==> src/rtl/fifo_pkg.sv <==
// Shared types and constants for the FIFO read-side stream adapter.
// No logic here; consumed by fifo_rd_skid and fifo_rd_adapter.
// Backpressure is not applicable to a package.
package fifo_pkg;

    localparam int DEF_WIDTH = 4;   // default data word width
    localparam int OCC_W     = 2;   // occupancy counter width (holds 0..3)
    localparam int DEPTH     = 3;   // buffer entries

    typedef logic [OCC_W-1:0] occ_t;
    typedef logic [1:0]       ptr_t;

    // Circular pointer increment over DEPTH entries.
    function automatic ptr_t ptr_inc(input ptr_t p);
        return (p == ptr_t'(DEPTH - 1)) ? ptr_t'(0) : p + ptr_t'(1);
    endfunction

endpackage

==> src/rtl/fifo_rd_skid.sv <==
// 3-entry in-order buffer that turns captured FIFO words into a valid/ready stream.
// Latency: a captured word is visible at the head the cycle after capture.
// Backpressure: holds the head while rd_rdy is low; the caller must not push when full.
module fifo_rd_skid
    import fifo_pkg::*;
#(
    parameter int WIDTH = DEF_WIDTH
) (
    input  logic             clk,
    input  logic             rst_n,
    input  logic             flush,
    input  logic             wr_vld,
    input  logic [WIDTH-1:0] wr_dat,
    input  logic             rd_rdy,
    output logic             rd_vld,
    output logic [WIDTH-1:0] rd_dat,
    output logic             xfer,
    output occ_t             occ
);

    logic [WIDTH-1:0] mem [DEPTH];
    ptr_t             wr_ptr;
    ptr_t             rd_ptr;
    occ_t             occ_q;
    logic             push;

    // Flush blocks both the capture and the handshake of the flush cycle.
    assign push   = wr_vld && !flush;
    assign rd_vld = (occ_q != occ_t'(0));
    assign rd_dat = mem[rd_ptr];
    assign xfer   = rd_vld && rd_rdy && !flush;
    assign occ    = occ_q;

    // Pointer and occupancy bookkeeping; push and pop together leave occupancy unchanged.
    always_ff @(posedge clk or negedge rst_n) begin
        if (!rst_n) begin
            wr_ptr <= '0;
            rd_ptr <= '0;
            occ_q  <= '0;
        end else if (flush) begin
            wr_ptr <= '0;
            rd_ptr <= '0;
            occ_q  <= '0;
        end else begin
            if (push) begin
                wr_ptr <= ptr_inc(wr_ptr);
            end
            if (xfer) begin
                rd_ptr <= ptr_inc(rd_ptr);
            end
            case ({push, xfer})
                2'b10:   occ_q <= occ_q + occ_t'(1);
                2'b01:   occ_q <= occ_q - occ_t'(1);
                default: occ_q <= occ_q;
            endcase
        end
    end

    // Word storage; cleared on reset so the head reads zero out of reset.
    always_ff @(posedge clk or negedge rst_n) begin
        if (!rst_n) begin
            for (int i = 0; i < DEPTH; i++) begin
                mem[i] <= '0;
            end
        end else if (push) begin
            mem[wr_ptr] <= wr_dat;
        end
    end

endmodule

==> src/rtl/fifo_rd_adapter.sv <==
// Converts a FIFO read port (1-cycle read latency) into a valid/ready stream with a transfer count.
// Latency: 2 cycles from fifo_rd_en to m_valid when the buffer is empty; 1 word/cycle sustained.
// Backpressure: pops only while buffered + in-flight words < 3, so m_ready never reaches fifo_rd_en combinationally.
module fifo_rd_adapter
    import fifo_pkg::*;
#(
    parameter int WIDTH = DEF_WIDTH,
    parameter int CNT_W = 16
) (
    input  logic             rd_clk,
    input  logic             rd_rst,
    input  logic             fifo_empty,
    input  logic [WIDTH-1:0] fifo_data,
    output logic             fifo_rd_en,
    input  logic             flush,
    output logic             m_valid,
    output logic [WIDTH-1:0] m_data,
    input  logic             m_ready,
    output logic [CNT_W-1:0] rd_count
);

    localparam logic [OCC_W:0] DEPTH_L = DEPTH[OCC_W:0];
    localparam logic [CNT_W-1:0] CNT_ONE = {{(CNT_W-1){1'b0}}, 1'b1};

    logic             inflight;
    logic             run;
    logic             xfer;
    occ_t             occ;
    logic [OCC_W:0]   pending;
    logic [CNT_W-1:0] cnt_q;

    // Words already committed to the buffer: stored plus the one arriving this cycle.
    assign pending    = {1'b0, occ} + {{OCC_W{1'b0}}, inflight};
    // run holds the pop off until the first edge after reset release.
    assign fifo_rd_en = run && !fifo_empty && !flush && (pending < DEPTH_L);
    assign rd_count   = cnt_q;

    // Pop tracking: fifo_data is valid the cycle after a sampled pop.
    always_ff @(posedge rd_clk or negedge rd_rst) begin
        if (!rd_rst) begin
            run      <= 1'b0;
            inflight <= 1'b0;
        end else begin
            run      <= 1'b1;
            inflight <= fifo_rd_en;
        end
    end

    // Accepted-transfer counter, wraps naturally; flush-cycle handshakes are excluded by xfer.
    always_ff @(posedge rd_clk or negedge rd_rst) begin
        if (!rd_rst) begin
            cnt_q <= '0;
        end else if (xfer) begin
            cnt_q <= cnt_q + CNT_ONE;
        end
    end

    fifo_rd_skid #(
        .WIDTH (WIDTH)
    ) u_skid (
        .clk    (rd_clk),
        .rst_n  (rd_rst),
        .flush  (flush),
        .wr_vld (inflight),
        .wr_dat (fifo_data),
        .rd_rdy (m_ready),
        .rd_vld (m_valid),
        .rd_dat (m_data),
        .xfer   (xfer),
        .occ    (occ)
    );

endmodule
==> config.mk <==
export PLATFORM = asap7
export DESIGN_NAME = fifo_rd_adapter
export DESIGN_NICKNAME = d
export VERILOG_FILES = /design/src/rtl/fifo_pkg.sv /design/src/rtl/fifo_rd_skid.sv /design/src/rtl/fifo_rd_adapter.sv
export SDC_FILE = /design/constraint.sdc
export NUM_CORES = 1
export LEC_CHECK = 0
export ABC_AREA = 1
export BUFFER_PORTS_ARGS = -buffer_cell BUFx4_ASAP7_75t_R
export CAP_MARGIN = 5
export CORE_MARGIN = 1
export CORE_UTILIZATION = 50
export CORNER = WC
export CTS_CLUSTER_SIZE = 10
export DETAILED_ROUTE_END_ITERATION = 10
export PLACE_DENSITY = 0.7
export SETUP_SLACK_MARGIN = 10.0
export SYNTH_ARGS = -nofsm -noshare
export SYNTH_HDL_FRONTEND = slang
export SYNTH_HIERARCHICAL = 1
export SYNTH_MINIMUM_KEEP_SIZE = 0
export SYNTH_SLANG_ARGS = --single-unit
==> constraint.sdc <==
# times in ps, capacitances in fF
create_clock -name rd_clk -period 565 [get_ports rd_clk]
set_clock_uncertainty 20 [all_clocks]
set_input_delay 141.25 -clock rd_clk [delete_from_list [all_inputs] [get_ports rd_clk]]
set_output_delay 141.25 -clock rd_clk [all_outputs]
set_load 2 [all_outputs]
==> asap7_excerpts/config.mk <==
# Excerpt of asap7/config.mk
# A value set with ?= is a default, which the design's own settings replace.
export DONT_USE_CELLS          = *x1p*_ASAP7* *xp*_ASAP7*
export DONT_USE_CELLS          += SDF* ICG*
export IO_PLACER_H             ?= M4
export IO_PLACER_V             ?= M5
export PLACE_DENSITY ?= 0.60
export MIN_ROUTING_LAYER       ?= M2
export MIN_CLK_ROUTING_LAYER   ?= M4
export MAX_ROUTING_LAYER       ?= M7
==> asap7_excerpts/tech.lef <==
# Excerpt of asap7/lef/asap7_tech_1x_201209.lef
LAYER M1
  TYPE ROUTING ;
  DIRECTION VERTICAL ;
  PITCH 0.036 ;
  WIDTH 0.018 ;
END M1
LAYER M2
  TYPE ROUTING ;
  DIRECTION HORIZONTAL ;
  WIDTH 0.018 ;
  PITCH 0.045 0.036 ;
END M2
LAYER M3
  TYPE ROUTING ;
  DIRECTION VERTICAL ;
  PITCH 0.036 ;
  WIDTH 0.018 ;
END M3
LAYER M4
  TYPE ROUTING ;
  DIRECTION HORIZONTAL ;
  PITCH 0.048 ;
  WIDTH 0.024 ;
END M4
LAYER M5
  TYPE ROUTING ;
  DIRECTION VERTICAL ;
  PITCH 0.048 ;
  WIDTH 0.024 ;
END M5
LAYER M6
  TYPE ROUTING ;
  DIRECTION HORIZONTAL ;
  PITCH 0.064 ;
  WIDTH 0.032 ;
END M6
LAYER M7
  TYPE ROUTING ;
  DIRECTION VERTICAL ;
  PITCH 0.064 ;
  WIDTH 0.032 ;
  TYPE ROUTING ;
  DIRECTION VERTICAL ;
END M7
# Excerpt of asap7/lef/asap7sc7p5t_28_R_1x_220121a.lef
SITE asap7sc7p5t
  CLASS CORE ;
  SIZE 0.054 BY 0.270 ;
END asap7sc7p5t
==> asap7_excerpts/setRC.tcl <==
# Excerpt of asap7/setRC.tcl
# Resistance in kohm and capacitance in fF, per um of wire. Final timing uses extracted values instead.
set_layer_rc -layer M2 -resistance 4.62311E-02 -capacitance 1.84542E-01
set_layer_rc -layer M3 -resistance 3.63251E-02 -capacitance 1.53955E-01
set_layer_rc -layer M4 -resistance 2.03083E-02 -capacitance 1.89434E-01
set_layer_rc -layer M5 -resistance 1.93005E-02 -capacitance 1.71593E-01
set_layer_rc -layer M6 -resistance 1.18619E-02 -capacitance 1.76146E-01
set_layer_rc -layer M7 -resistance 1.25311E-02 -capacitance 1.47030E-01
set_wire_rc -signal -resistance 3.23151E-02 -capacitance 1.73323E-01
set_wire_rc -clock -resistance 5.13971E-02 -capacitance 1.44549E-01
==> asap7_excerpts/cells.lib <==
/* An excerpt, not the whole library; the values are those that the flow read. Cells: for some kinds
   of gate, the type with the most instances after synthesis (run 1). Some cells of the worst setup
   path after synthesis (run 1) are included. Some of that path's arcs have their delay table, in
   full. Further tables are examples, with their first few index points only. Units and nominal
   conditions, the same in each file, are given once. Other cells, attributes and tables are
   omitted. */
/* asap7/lib/NLDM/asap7sc7p5t_INVBUF_RVT_SS_nldm_220122.lib.gz */
library (asap7sc7p5t_INVBUF_RVT_SS_nldm_211120) {
  delay_model : table_lookup;
  capacitive_load_unit (1,ff);
  leakage_power_unit : "1pW";
  time_unit : "1ps";
  voltage_unit : "1V";
  nom_temperature : 100;
  nom_voltage : 0.63;
  operating_conditions (PVT_0P63V_100C) {
    process : 1;
    temperature : 100;
    voltage : 0.63;
  }
  lu_table_template (delay_template_7x7_x1) {
    variable_1 : input_net_transition;
    variable_2 : total_output_net_capacitance;
  }
  cell (BUFx3_ASAP7_75t_R) {
    area : 0.08748;
    pin (Y) {
      direction : output;
      function : "A";
      timing () {
        related_pin : "A";
        timing_sense : positive_unate;
        timing_type : combinational;
        cell_rise (delay_template_7x7_x1) {
          index_1 ("5, 10, 20, 40, 80, 160, 320");
          index_2 ("1.44, 2.88, 5.76, 11.52, 23.04, 46.08, 92.16");
          values ( \
            "21.6123, 25.3873, 32.0785, 44.7256, 69.5331, 118.873, 217.384", \
            "23.3848, 27.1437, 33.8478, 46.5008, 71.3093, 120.657, 219.173", \
            "27.1431, 30.8771, 37.5719, 50.2205, 75.0318, 124.384, 222.905", \
            "33.8486, 37.6256, 44.2903, 56.9299, 81.7746, 131.14, 229.669", \
            "43.5504, 47.4832, 54.324, 67.0602, 91.8163, 141.166, 239.709", \
            "57.0291, 61.3566, 68.4197, 81.1013, 105.991, 155.123, 253.688", \
            "75.1665, 80.082, 87.7301, 100.672, 125.284, 174.562, 273.628" \
          );
        }
      }
    }
    pin (A) {
      direction : input;
      capacitance : 0.587707;
    }
  }
  cell (INVx1_ASAP7_75t_R) {
    area : 0.04374;
    leakage_power () {
      value : 707.158;
    }
    pin (Y) {
      direction : output;
      function : "!A";
    }
    pin (A) {
      direction : input;
      capacitance : 0.578766;
    }
  }
}
/* asap7/lib/NLDM/asap7sc7p5t_SEQ_RVT_SS_nldm_220123.lib */
library (asap7sc7p5t_SEQ_RVT_SS_nldm_220123) {
  lu_table_template (delay_template_7x7) {
    variable_1 : input_net_transition;
    variable_2 : total_output_net_capacitance;
  }
  power_lut_template (passive_power_template_7x1) {
    variable_1 : input_transition_time;
  }
  cell (DFFASRHQNx1_ASAP7_75t_R) {
    area : 0.37908;
    leakage_power () {
      value : 4004.39;
    }
    pin (QN) {
      direction : output;
      function : "IQN";
      timing () {
        related_pin : "CLK";
        timing_sense : non_unate;
        timing_type : rising_edge;
        cell_fall (delay_template_7x7) {
          index_1 ("5, 10, 20, 40, 80, 160, 320");
          index_2 ("0.72, 1.44, 2.88, 5.76, 11.52, 23.04, 46.08");
          values ( \
            "80.3453, 89.6984, 103.894, 124.444, 157.11, 215.258, 327.35", \
            "82.1774, 91.5516, 105.75, 126.286, 158.988, 217.08, 329.112", \
            "85.879, 95.2297, 109.433, 129.978, 162.66, 220.817, 332.963", \
            "92.7843, 102.134, 116.347, 136.878, 169.595, 227.733, 339.94", \
            "103.8, 113.186, 127.4, 147.952, 180.674, 238.76, 350.848", \
            "119.48, 128.851, 143.06, 163.615, 196.357, 254.443, 366.515", \
            "141.763, 151.05, 165.217, 185.76, 218.484, 276.574, 388.898" \
          );
        }
      }
    }
    pin (CLK) {
      direction : input;
      capacitance : 0.433982;
      internal_power () {
        when : "(!D * !RESETN * !SETN * !QN)";
        rise_power (passive_power_template_7x1) {
          index_1 ("5, 10");
          values ( \
            "0.212268, 0.210696" \
          );
        }
      }
    }
    pin (D) {
      direction : input;
      capacitance : 0.527811;
    }
    pin (RESETN) {
      direction : input;
      capacitance : 0.704025;
    }
    pin (SETN) {
      direction : input;
      capacitance : 1.02641;
    }
    ff (IQN,IQNN) {
      clear : "!SETN";
      clocked_on : "CLK";
      next_state : "!D";
      preset : "!RESETN";
    }
  }
}
/* asap7/lib/NLDM/asap7sc7p5t_SIMPLE_RVT_SS_nldm_211120.lib.gz */
library (asap7sc7p5t_SIMPLE_RVT_SS_nldm_211120) {
  lu_table_template (delay_template_7x7_x1) {
    variable_1 : input_net_transition;
    variable_2 : total_output_net_capacitance;
  }
  cell (NOR2x1_ASAP7_75t_R) {
    area : 0.08748;
    leakage_power () {
      value : 1352.53;
    }
    pin (Y) {
      direction : output;
      function : "(!A * !B)";
      timing () {
        related_pin : "B";
        timing_sense : negative_unate;
        timing_type : combinational;
        cell_fall (delay_template_7x7_x1) {
          index_1 ("5, 10, 20, 40, 80, 160, 320");
          index_2 ("0.72, 1.44, 2.88, 5.76, 11.52, 23.04, 46.08");
          values ( \
            "10.1934, 13.9223, 20.9734, 34.9962, 62.8774, 118.555, 229.875", \
            "11.8605, 15.5936, 22.746, 36.7519, 64.6009, 120.45, 231.687", \
            "15.4593, 19.281, 26.4083, 40.5106, 68.3756, 124.102, 235.211", \
            "20.5977, 25.8017, 33.9297, 48.0459, 75.9674, 131.651, 242.712", \
            "27.8939, 35.2207, 46.3748, 63.4005, 91.3216, 146.939, 257.706", \
            "38.4387, 48.4326, 64.1508, 87.6635, 122.453, 178.686, 287.481", \
            "53.7454, 67.3051, 89.0294, 120.683, 169.392, 239.551, 352.34" \
          );
        }
      }
    }
    pin (A) {
      direction : input;
      capacitance : 0.940205;
    }
    pin (B) {
      direction : input;
      capacitance : 0.955654;
    }
  }
}
[Cells and area after synthesis (run 1), for the excerpt's cell types]
Instances and area
  DFFASRHQNx1: number 36, area of all instances 13.647 µm²
  INVx1: number 33, area of all instances 1.443 µm²
  NOR2x1: number 25, area of all instances 2.187 µm²
  BUFx3: number 1, area of all instances 0.087 µm²
  other types (24): number 118, area of all instances 13.836 µm²
  all cells: number 213, area of all instances 31.201 µm²

[Slew, load and delay along the worst setup path after synthesis (run 1)]
Ideal clock, no wire load.
Launch
  kind: register to output
  launch clock arrival: 0.0 ps
Arc by arc
  DFFASRHQNx1: arc CLK->QN, transitions rise->fall, input slew 0.0 ps, fanout 3, output load 3.01 fF, cell delay 102.9 ps, output arrival 102.9 ps
  INVx2: arc A->Y, transitions fall->rise, input slew 61.3 ps, fanout 5, output load 2.57 fF, cell delay 28.9 ps, output arrival 131.9 ps
  OR2x2: arc B->Y, transitions rise->rise, input slew 34.5 ps, fanout 1, output load 0.59 fF, cell delay 32.8 ps, output arrival 164.6 ps
  BUFx3: arc A->Y, transitions rise->rise, input slew 14.6 ps, fanout 5, output load 4.85 fF, cell delay 33.4 ps, output arrival 198.1 ps
  NOR2x1: arc B->Y, transitions rise->fall, input slew 29.2 ps, fanout 1, output load 0.55 fF, cell delay 16.8 ps, output arrival 214.8 ps
  OR3x1: arc A->Y, transitions fall->fall, input slew 22.4 ps, fanout 1, output load 2.00 fF, cell delay 52.9 ps, output arrival 267.8 ps
At the end point
  arrival: 267.8 ps
  required time: 403.7 ps
  slack: 136.0 ps

==> flow_metrics.tcl, run 1 <==
set metrics [dict create \
    grt_usage 0.0644 \
    yosys.area.top_type_share 0.437 \
    synth_ff_type "DFFASRHQNx1" \
    antenna_cells 0 \
    grt-ovfl-total 0 \
    nets 295 \
    fp.dieW_um 9.90 \
    synthTopCellsByArea "DFFASRHQNx1 44%, NOR2x1 7.0%, OAI21x1 6.0%" \
    r2r_cells 8 \
    vias_per_cell 5.57 \
    dp_hpwl_um 370 \
    drt_iter0_drc 28 \
    wl_um 476 \
    synthCells 213 \
    start_kind "flop" \
    r2r-end "rd_count[11]" \
    crit_fanout 4 \
    hold_buffers 0 \
    design.die.area_um2 98.0 \
    drv_slew 0 \
    cellPowerDensity_mw_per_mm2 6240 \
    grt_pass1_vias 1824 \
    hp-class "input port to async pin" \
    drc 0 \
    coreArea_um2 59.2 \
    critical_path_class "flop to primary output" \
    io_pins 31 \
    synth.distinct_cells 28 \
    yosysTopAreaCell "DFFASRHQNx1" \
    totalPowerFinal_uw 238 \
    ys_top_cells_by_count "36 x DFFASRHQNx1, 33 x INVx1, 25 x NOR2x1" \
    syn_avg_cell_area_um2 0.146 \
    wire_per_inst_um 1.39 \
    start_util 0.527 \
    r2r-start "u_skid/occ[0]" \
    area_delta_synth_final_pct 22.3 \
    power.leakage_nw 370 \
    antenna_left 0 \
    port_buffers 30 \
    synth_warnings 33 \
    drive_gt1_frac 0.293 \
    clkTransAtPathRegs_ps 57 \
    tns_ps 0 \
    firstDrtPassIters 2 \
    globalplace.congestion 0.543 \
    clk_latency_ps 78 \
    ir_worst_vdd_uv 1730 \
    clockBufferDepth 2 \
    cts_made_buffers 5 \
    fin_crit_sh 0.951 \
    status "finished, final reports clean" \
    period_minus_slack_ps 537 \
    fmax_mhz 1860 \
    row_count 28 \
    die-height_um 9.90 \
    vias 1909 \
    synth-seq-cells 36 \
    whs_ps 58.6 \
    fillerInstances 334 \
    grt_setup_unrepaired "true" \
    synth-async-reset-ratio 1.00 \
    synth.cell_area_um2 31.2 \
    cp.required_ps 404 \
    finalSetupViolations 0 \
    clkSinkCount 36 \
    slew-limit-headroom 0.550 \
    grt_pass1_wl_um 819 \
    cts_root_buf "BUFx2" \
    end_kind "primary output" \
    ys_seq_area_frac 0.437 \
    yosysMostFrequentCell "DFFASRHQNx1" \
    grt_max_degree 37 \
    hold_viol 0 \
    crit_arrival_ps 376 \
    reg2reg_slack_ps 114 \
    tritoncts "done" \
    startpoint "u_skid/rd_ptr[0]" \
    htree_levels 2 \
    max_cap_viol_count 0 \
    tightest_slew_ps 144 \
]
==> worst max-delay path, stage by stage (launching register included) <==
cell and delay (ps):
DFFASRHQNx1 130, BUFx2 53, AND3x1 29, OR3x1 43, BUFx4 42
==> area by class of cell <==
type | count | area [um^2] | area share
Clock inverter | 2 | 0.160 | 0.00420
Tie cell | 37 | 1.62 | 0.0424
Inverter | 38 | 1.82 | 0.0478
Multi-Input combinational cell | 133 | 15.3 | 0.400
Timing Repair Buffer | 35 | 3.44 | 0.0902
Tap cell | 56 | 1.63 | 0.0428
Clock buffer | 6 | 0.569 | 0.0149
Sequential cell | 36 | 13.6 | 0.358
==> power by group <==
part / internal [mW] / switching, mW / total, mW
Combinational: 0.0559 / 0.0570 / 0.113
Sequential: 0.0713 / 0.0186 / 0.0900
Clock: 0.0143 / 0.0207 / 0.0350
==> cell families after synthesis <==
| group | Yosys count | share of synthesized area |
|---|---|---|
| AO/OA/AOI/OAI | 30 | 0.111 |
| XOR/XNOR | 11 | 0.0570 |
| other | 2 | 0.00280 |
| buffers and inverters | 42 | 0.0752 |
| AND/OR/NAND/NOR | 92 | 0.317 |
| flip-flops | 36 | 0.437 |
==> worst max path at each step <==
stage,end,slack [ps],cells after the start
floorplan,m_data[0],136,5
global placement,rd_count[15],71,10
detailed placement,rd_count[15],64,10
CTS,m_data[2],24,5
global route,m_data[0],10,4
finish,m_data[1],28,4
==> placed cells by master (no fill, tap or decap), types with 2 or more instances in the layout <==
cell type / n
AND2x2: 5
AND3x1: 9
AO21x1: 2
AO21x2: 3
AOI21x1: 4
AOI22x1: 3
BUFx2: 9
BUFx4: 30
DFFASRHQNx1: 36
INVx1: 33
INVx3: 3
INVx4: 3
NAND2x1: 20
NAND2x2: 7
NAND3x1: 9
NOR2x1: 25
NOR2x2: 7
NOR3x1: 3
OA21x2: 2
OAI21x1: 16
OR3x1: 5
TIEHIx1: 37
XOR2x2: 9
==> state kept, by name, indices dropped and copies added (netlist names) <==
| signal | count |
|---|---|
| inflight | 1 |
| rd_count | 16 |
| run | 1 |
| u_skid/mem | 12 |
| u_skid/occ | 2 |
| u_skid/rd_ptr | 2 |
| u_skid/wr_ptr | 2 |
==> per-stage QoR <==
step	instances	cell area [um^2]	worst slack [ps]	util
after detailed placement	330	36.9	64.5	0.623
after CTS	342	38.0	24.2	0.642
after floorplan	248	32.7	136	-
final	343	38.2	27.8	0.645
after global placement	330	36.9	70.5	0.623
after global routing	343	38.2	10.1	0.645
==> layer usage <==
layer  wire [um]  GRT usage  part of all wire
M3           224      0.120              0.47
M4            28     0.0236             0.059
M7             0          0                 0
M5            13     0.0189             0.027
M6             0          0                 0
M2           208      0.155              0.44
==> repair_timing <==
| item | in CTS | in global routing |
|---|---|---|
| setup endpoints to repair | 4 | 4 |
| setup buffers | 4 | 1 |
| resized for setup | 1 | 1 |
| pin swaps | 0 | 1 |
No activity file was read; power rests on OpenSTA's default activity.
==> inputs of run 2 (changes only) <==
--- a/constraint.sdc
+++ b/constraint.sdc
@@ -3,4 +3,4 @@
 set_clock_uncertainty 20 [all_clocks]
 set_input_delay 141.25 -clock rd_clk [delete_from_list [all_inputs] [get_ports rd_clk]]
 set_output_delay 141.25 -clock rd_clk [all_outputs]
-set_load 2 [all_outputs]
+set_load 10 [all_outputs]
==> flow_metrics.tcl, run 2 (synthesis results as in run 1) <==
set metrics [dict create \
    status "finished, final reports clean" \
    io_pins 31 \
    grt_setup_unrepaired "false" \
    path_buf_inv 2 \
    cp_slowest_cell "DFFASRHQNx1" \
    end_kind "primary output" \
    tritoncts "done" \
    hp-class "input port to async pin" \
    port_buffers 30 \
    fin_crit_sh 0.949 \
    final_cell_mix "37 x TIEHIx1, 36 x DFFASRHQNx1, 33 x INVx1" \
    fin_ws_ps 28.8 \
    clkTransAtPathRegs_ps 49 \
    fin_util 0.644 \
    final_common_cell "TIEHIx1" \
    area_delta_synth_final_pct 22.1 \
    grt-ovfl-total 0 \
    max_cap_viol_count 0 \
    antenna_left 0 \
    cts_made_buffers 5 \
    clockBufferDepth 2 \
    start_kind "flop" \
    wire_per_inst_um 1.38 \
    drc 0 \
    grt_max_degree 37 \
    dp_slack_ps 65.1 \
    ir_worst_vdd_uv 2030 \
    fp.dieW_um 9.90 \
    antenna_cells 0 \
    htree_levels 2 \
    largest_reg_flops 16 \
    grt_pass1_wl_um 803 \
    nets 294 \
    cellPowerDensity_mw_per_mm2 7280 \
    globalplace.congestion 0.527 \
    drv_slew 0 \
    fillerInstances 345 \
    p_int_uw 142 \
    crit_arrival_ps 375 \
    vias_per_cell 5.59 \
    dp_hpwl_um 376 \
    drt_iter0_drc 31 \
    die-height_um 9.90 \
    cp.required_ps 404 \
    wl_um 473 \
    crit_family "flip-flops" \
    grt_pass1_vias 1827 \
    final_area_um2 38.1 \
    clkSinkCount 36 \
    hold_viol 0 \
    netSwitchingPower_uw 135 \
    vias 1911 \
    finalSetupViolations 0 \
    power_frac_clock 0.118 \
    reg2reg_slack_ps 116 \
    post_dp_cell_area_um2 36.9 \
    clk_latency_ps 76 \
    crit_fanout 5 \
    whs_ps 60.6 \
    start_util 0.527 \
    coreArea_um2 59.2 \
    firstDrtPassIters 3 \
    cts_root_buf "BUFx2" \
    seqPwrFrac 0.324 \
    grt_usage 0.0634 \
    crit_chain "BUFx3 > NAND2x2 > NOR2x1 > OR3x1 > BUFx4f" \
    period_minus_slack_ps 536 \
    tightest_slew_ps 141 \
    instances_no_fill 342 \
    fmax_mhz 1870 \
    power.leakage_nw 369 \
    max_stage_delay_ps 109 \
    drive_gt1_frac 0.290 \
    p_sw_frac 0.486 \
    critical_path_class "flop to primary output" \
    slew-limit-headroom 0.560 \
    totalPowerFinal_uw 277 \
    tns_ps 0 \
    design.die.area_um2 98.0 \
    row_count 28 \
    combPwrFrac 0.558 \
    dp.cells 330 \
]
## run 2: cell count changes in the layout (fill, tap and decap cells not counted)
| cell | before | now |
|---|---|---|
| INVx4 | 3 | 2 |
| BUFx10 | 1 | 0 |
| BUFx2 | 9 | 10 |
| INVx3 | 3 | 2 |
| BUFx4 | 30 | 26 |
| BUFx8 | 0 | 1 |
| BUFx4f | 0 | 4 |
## run 2: routing by layer
| metal | global-route usage | vias to the layer above | wire length (um) | share of wire |
|---|---|---|---|---|
| M1 | - | 758 | - | - |
| M2 | 0.148 | 1065 | 204 | 0.43 |
| M3 | 0.120 | 66 | 226 | 0.48 |
| M4 | 0.0211 | 22 | 28 | 0.059 |
| M5 | 0.0233 | 0 | 14 | 0.030 |
| M6 | 0 | 0 | 0 | 0 |
| M7 | 0 | - | 0 | 0 |
## run 2: worst paths after layout
check / start / endpoint / cells past startpoint
min in group rd_clk: u_skid/mem[0] / u_skid/mem[0] / 1
setup / recovery: u_skid/rd_ptr[1] / m_data[3] / 5
hold reg to reg: u_skid/mem[0] / u_skid/mem[0] / 1
hold / removal: rd_rst / u_skid/wr_ptr[1] / 1
setup reg to reg: u_skid/occ[0] / rd_count[11] / 8
max in group asynchronous: rd_rst / rd_count[11] / 1
## run 2: power by group through the flow
stage / logic (mW) / registers, mW / clock network (mW)
finish: 0.155 / 0.0898 / 0.0326
detailed placement: 0.148 / 0.0925 / 0
global placement: 0.148 / 0.0922 / 0
floorplan: 0.120 / 0.0902 / 0
global route: 0.160 / 0.0914 / 0.0351
CTS: 0.153 / 0.0899 / 0.0334
## run 2: repair_timing
action,in CTS,in global routing
cloned,0,0
setup buffers,3,1
resized for setup,1,5
setup endpoints to repair,4,4
hold buffers,0,0
## run 2: final cells by class
| class | count | area, um^2 | share of cell area |
|---|---|---|---|
| tap | 56 | 1.63 | 0.0429 |
| sequential | 36 | 13.6 | 0.358 |
| timing repair buffer | 34 | 3.43 | 0.0899 |
| tie | 37 | 1.62 | 0.0425 |
| multi-input combinational | 133 | 15.3 | 0.401 |
| clock buffer | 8 | 0.685 | 0.0180 |
| inverter | 38 | 1.82 | 0.0478 |
## run 2: worst reg2reg max path, delay by kind of cell, from the launching register on
kind | cells | stage delay [ps]
xor gates and xnor gates | 1 | 49
buffers and inverters | 1 | 25
and+or+nand+nor | 6 | 195
DFF | 1 | 133
==> inputs of run 3 (changes only) <==
--- a/config.mk
+++ b/config.mk
@@ -14,6 +14,7 @@
 export CTS_CLUSTER_SIZE = 10
 export DETAILED_ROUTE_END_ITERATION = 10
 export PLACE_DENSITY = 0.7
+export RECOVER_POWER = 25
 export SETUP_SLACK_MARGIN = 10.0
 export SYNTH_ARGS = -nofsm -noshare
 export SYNTH_HDL_FRONTEND = slang
==> flow_metrics.tcl, run 3 (synthesis results as in run 1) <==
set metrics [dict create \
    status "finished, final reports clean" \
    design.die.area_um2 98.0 \
    hold_start "u_skid/mem[0]" \
    tritoncts "done" \
    clockBufferDepth 2 \
    grt_pass1_vias 1827 \
    cellPowerDensity_mw_per_mm2 7280 \
    drv_slew 0 \
    largest_reg_flops 16 \
    io_pins 31 \
    slew-limit-headroom 0.248 \
    clkSinkCount 36 \
    power.leakage_nw 368 \
    grt_pass1_wl_um 803 \
    cp_slowest_cell "DFFASRHQNx1" \
    wl_um 473 \
    final_common_cell "TIEHIx1" \
    ir_worst_vdd_uv 2030 \
    period_minus_slack_ps 536 \
    finalSetupViolations 0 \
    hold_viol 0 \
    antenna_cells 0 \
    post_dp_cell_area_um2 36.9 \
    critical_path_class "flop to primary output" \
    crit_arrival_ps 375 \
    grt_usage 0.0634 \
    drc 0 \
    vias_per_cell 5.59 \
    grt_max_degree 37 \
    start_kind "flop" \
    fillerInstances 346 \
    fmax_mhz 1870 \
    crit_fanout 5 \
    wl_m4_um 28 \
    area_delta_synth_final_pct 22.0 \
    hold_buffers 0 \
    start_util 0.527 \
    antenna_left 0 \
    final_cell_mix "37 x TIEHIx1, 36 x DFFASRHQNx1, 33 x INVx1" \
    wl_m3_um 226 \
    row_count 28 \
    port_buffers 30 \
    drt_iter0_drc 31 \
    htree_levels 2 \
    firstDrtPassIters 3 \
    path_buf_inv 2 \
    nets 294 \
    max_stage_delay_ps 109 \
    grt_setup_unrepaired "false" \
    crit_family "flip-flops" \
    cts_root_buf "BUFx2" \
    clk_latency_ps 76 \
    hp-class "flop to flop" \
    end_kind "primary output" \
    wire_per_inst_um 1.38 \
    grt-ovfl-total 0 \
    globalplace.congestion 0.527 \
    crit_chain "BUFx3 > NAND2x2 > NOR2x1 > OR3x1 > BUFx4f" \
    startpoint "u_skid/rd_ptr[1]" \
    coreArea_um2 59.2 \
    tightest_slew_ps 241 \
    fp.dieW_um 9.90 \
    dp_hpwl_um 376 \
    clkTransAtPathRegs_ps 49 \
    wl_m2_um 204 \
    fin_crit_sh 0.949 \
    tns_ps 0 \
    cp.required_ps 404 \
    vias 1911 \
    cts_made_buffers 5 \
    r2r-start "u_skid/occ[0]" \
    final_area_um2 38.1 \
    die-height_um 9.90 \
    max_cap_viol_count 0 \
    drive_gt1_frac 0.290 \
]
[run 3: cell types whose count changed in the layout (fill, tap and decap cells not counted)]
cell,change
BUFx2,+1
BUFx4,-1
[run 3: what timing repair did]
item | CTS | global route
cloned | 0 | 0
setup buffers | 3 | 1
gates resized for setup | 1 | 5
pin swaps | 0 | 0
endpoints found under the setup margin | 4 | 4
[run 3: power breakdown]
group          leakage [nW]  switching, mW  internal (mW)
Sequential             91.0         0.0184         0.0714
Clock                  9.90         0.0182         0.0144
Combinational           267         0.0981         0.0564
[run 3: metrics by stage]
step / setup slack [ps] / total power, mW / utilization / instances / hold slack [ps]
after global placement: 70.0 / 0.240 / 0.623 / 330 / 62.7
after CTS: 13.1 / 0.276 / 0.640 / 341 / 60.3
after global routing: 13.4 / 0.287 / 0.643 / 342 / 64.6
final: 28.8 / 0.277 / 0.643 / 342 / 61.4
after floorplan: 93.9 / 0.210 / - / 248 / 59.2
after detailed placement: 65.1 / 0.241 / 0.623 / 330 / 63.0
[run 3: path summary, 6_finish.rpt]
path / endpoint / slack (ps) / depth (start not counted)
worst max-delay path: m_data[3] / 29 / 5
worst max register to register: rd_count[11] / 116 / 8
worst min-delay path: u_skid/mem[0] / 61 / 1
worst min register to register: u_skid/mem[0] / 61 / 1
min in group asynchronous: u_skid/wr_ptr[1] / 85 / 1
max in group asynchronous: rd_count[11] / 384 / 1
[run 3: layer usage]
metal  vias up  global-route usage  share of wire
M7           -                   0              0
M6           0                   0              0
M5           0              0.0233          0.030
M1         758                   -              -
M2        1065               0.148           0.43
M4          22              0.0211          0.059
M3          66               0.120           0.48
[run 3: final cells by class]
class | count | area [um^2] | share of cell area
clock buffer | 8 | 0.685 | 0.0180
multi-input combinational | 133 | 15.3 | 0.401
tap | 56 | 1.63 | 0.0429
timing repair buffer | 34 | 3.40 | 0.0892
inverter | 38 | 1.82 | 0.0479
sequential | 36 | 13.6 | 0.358
tie | 37 | 1.62 | 0.0425
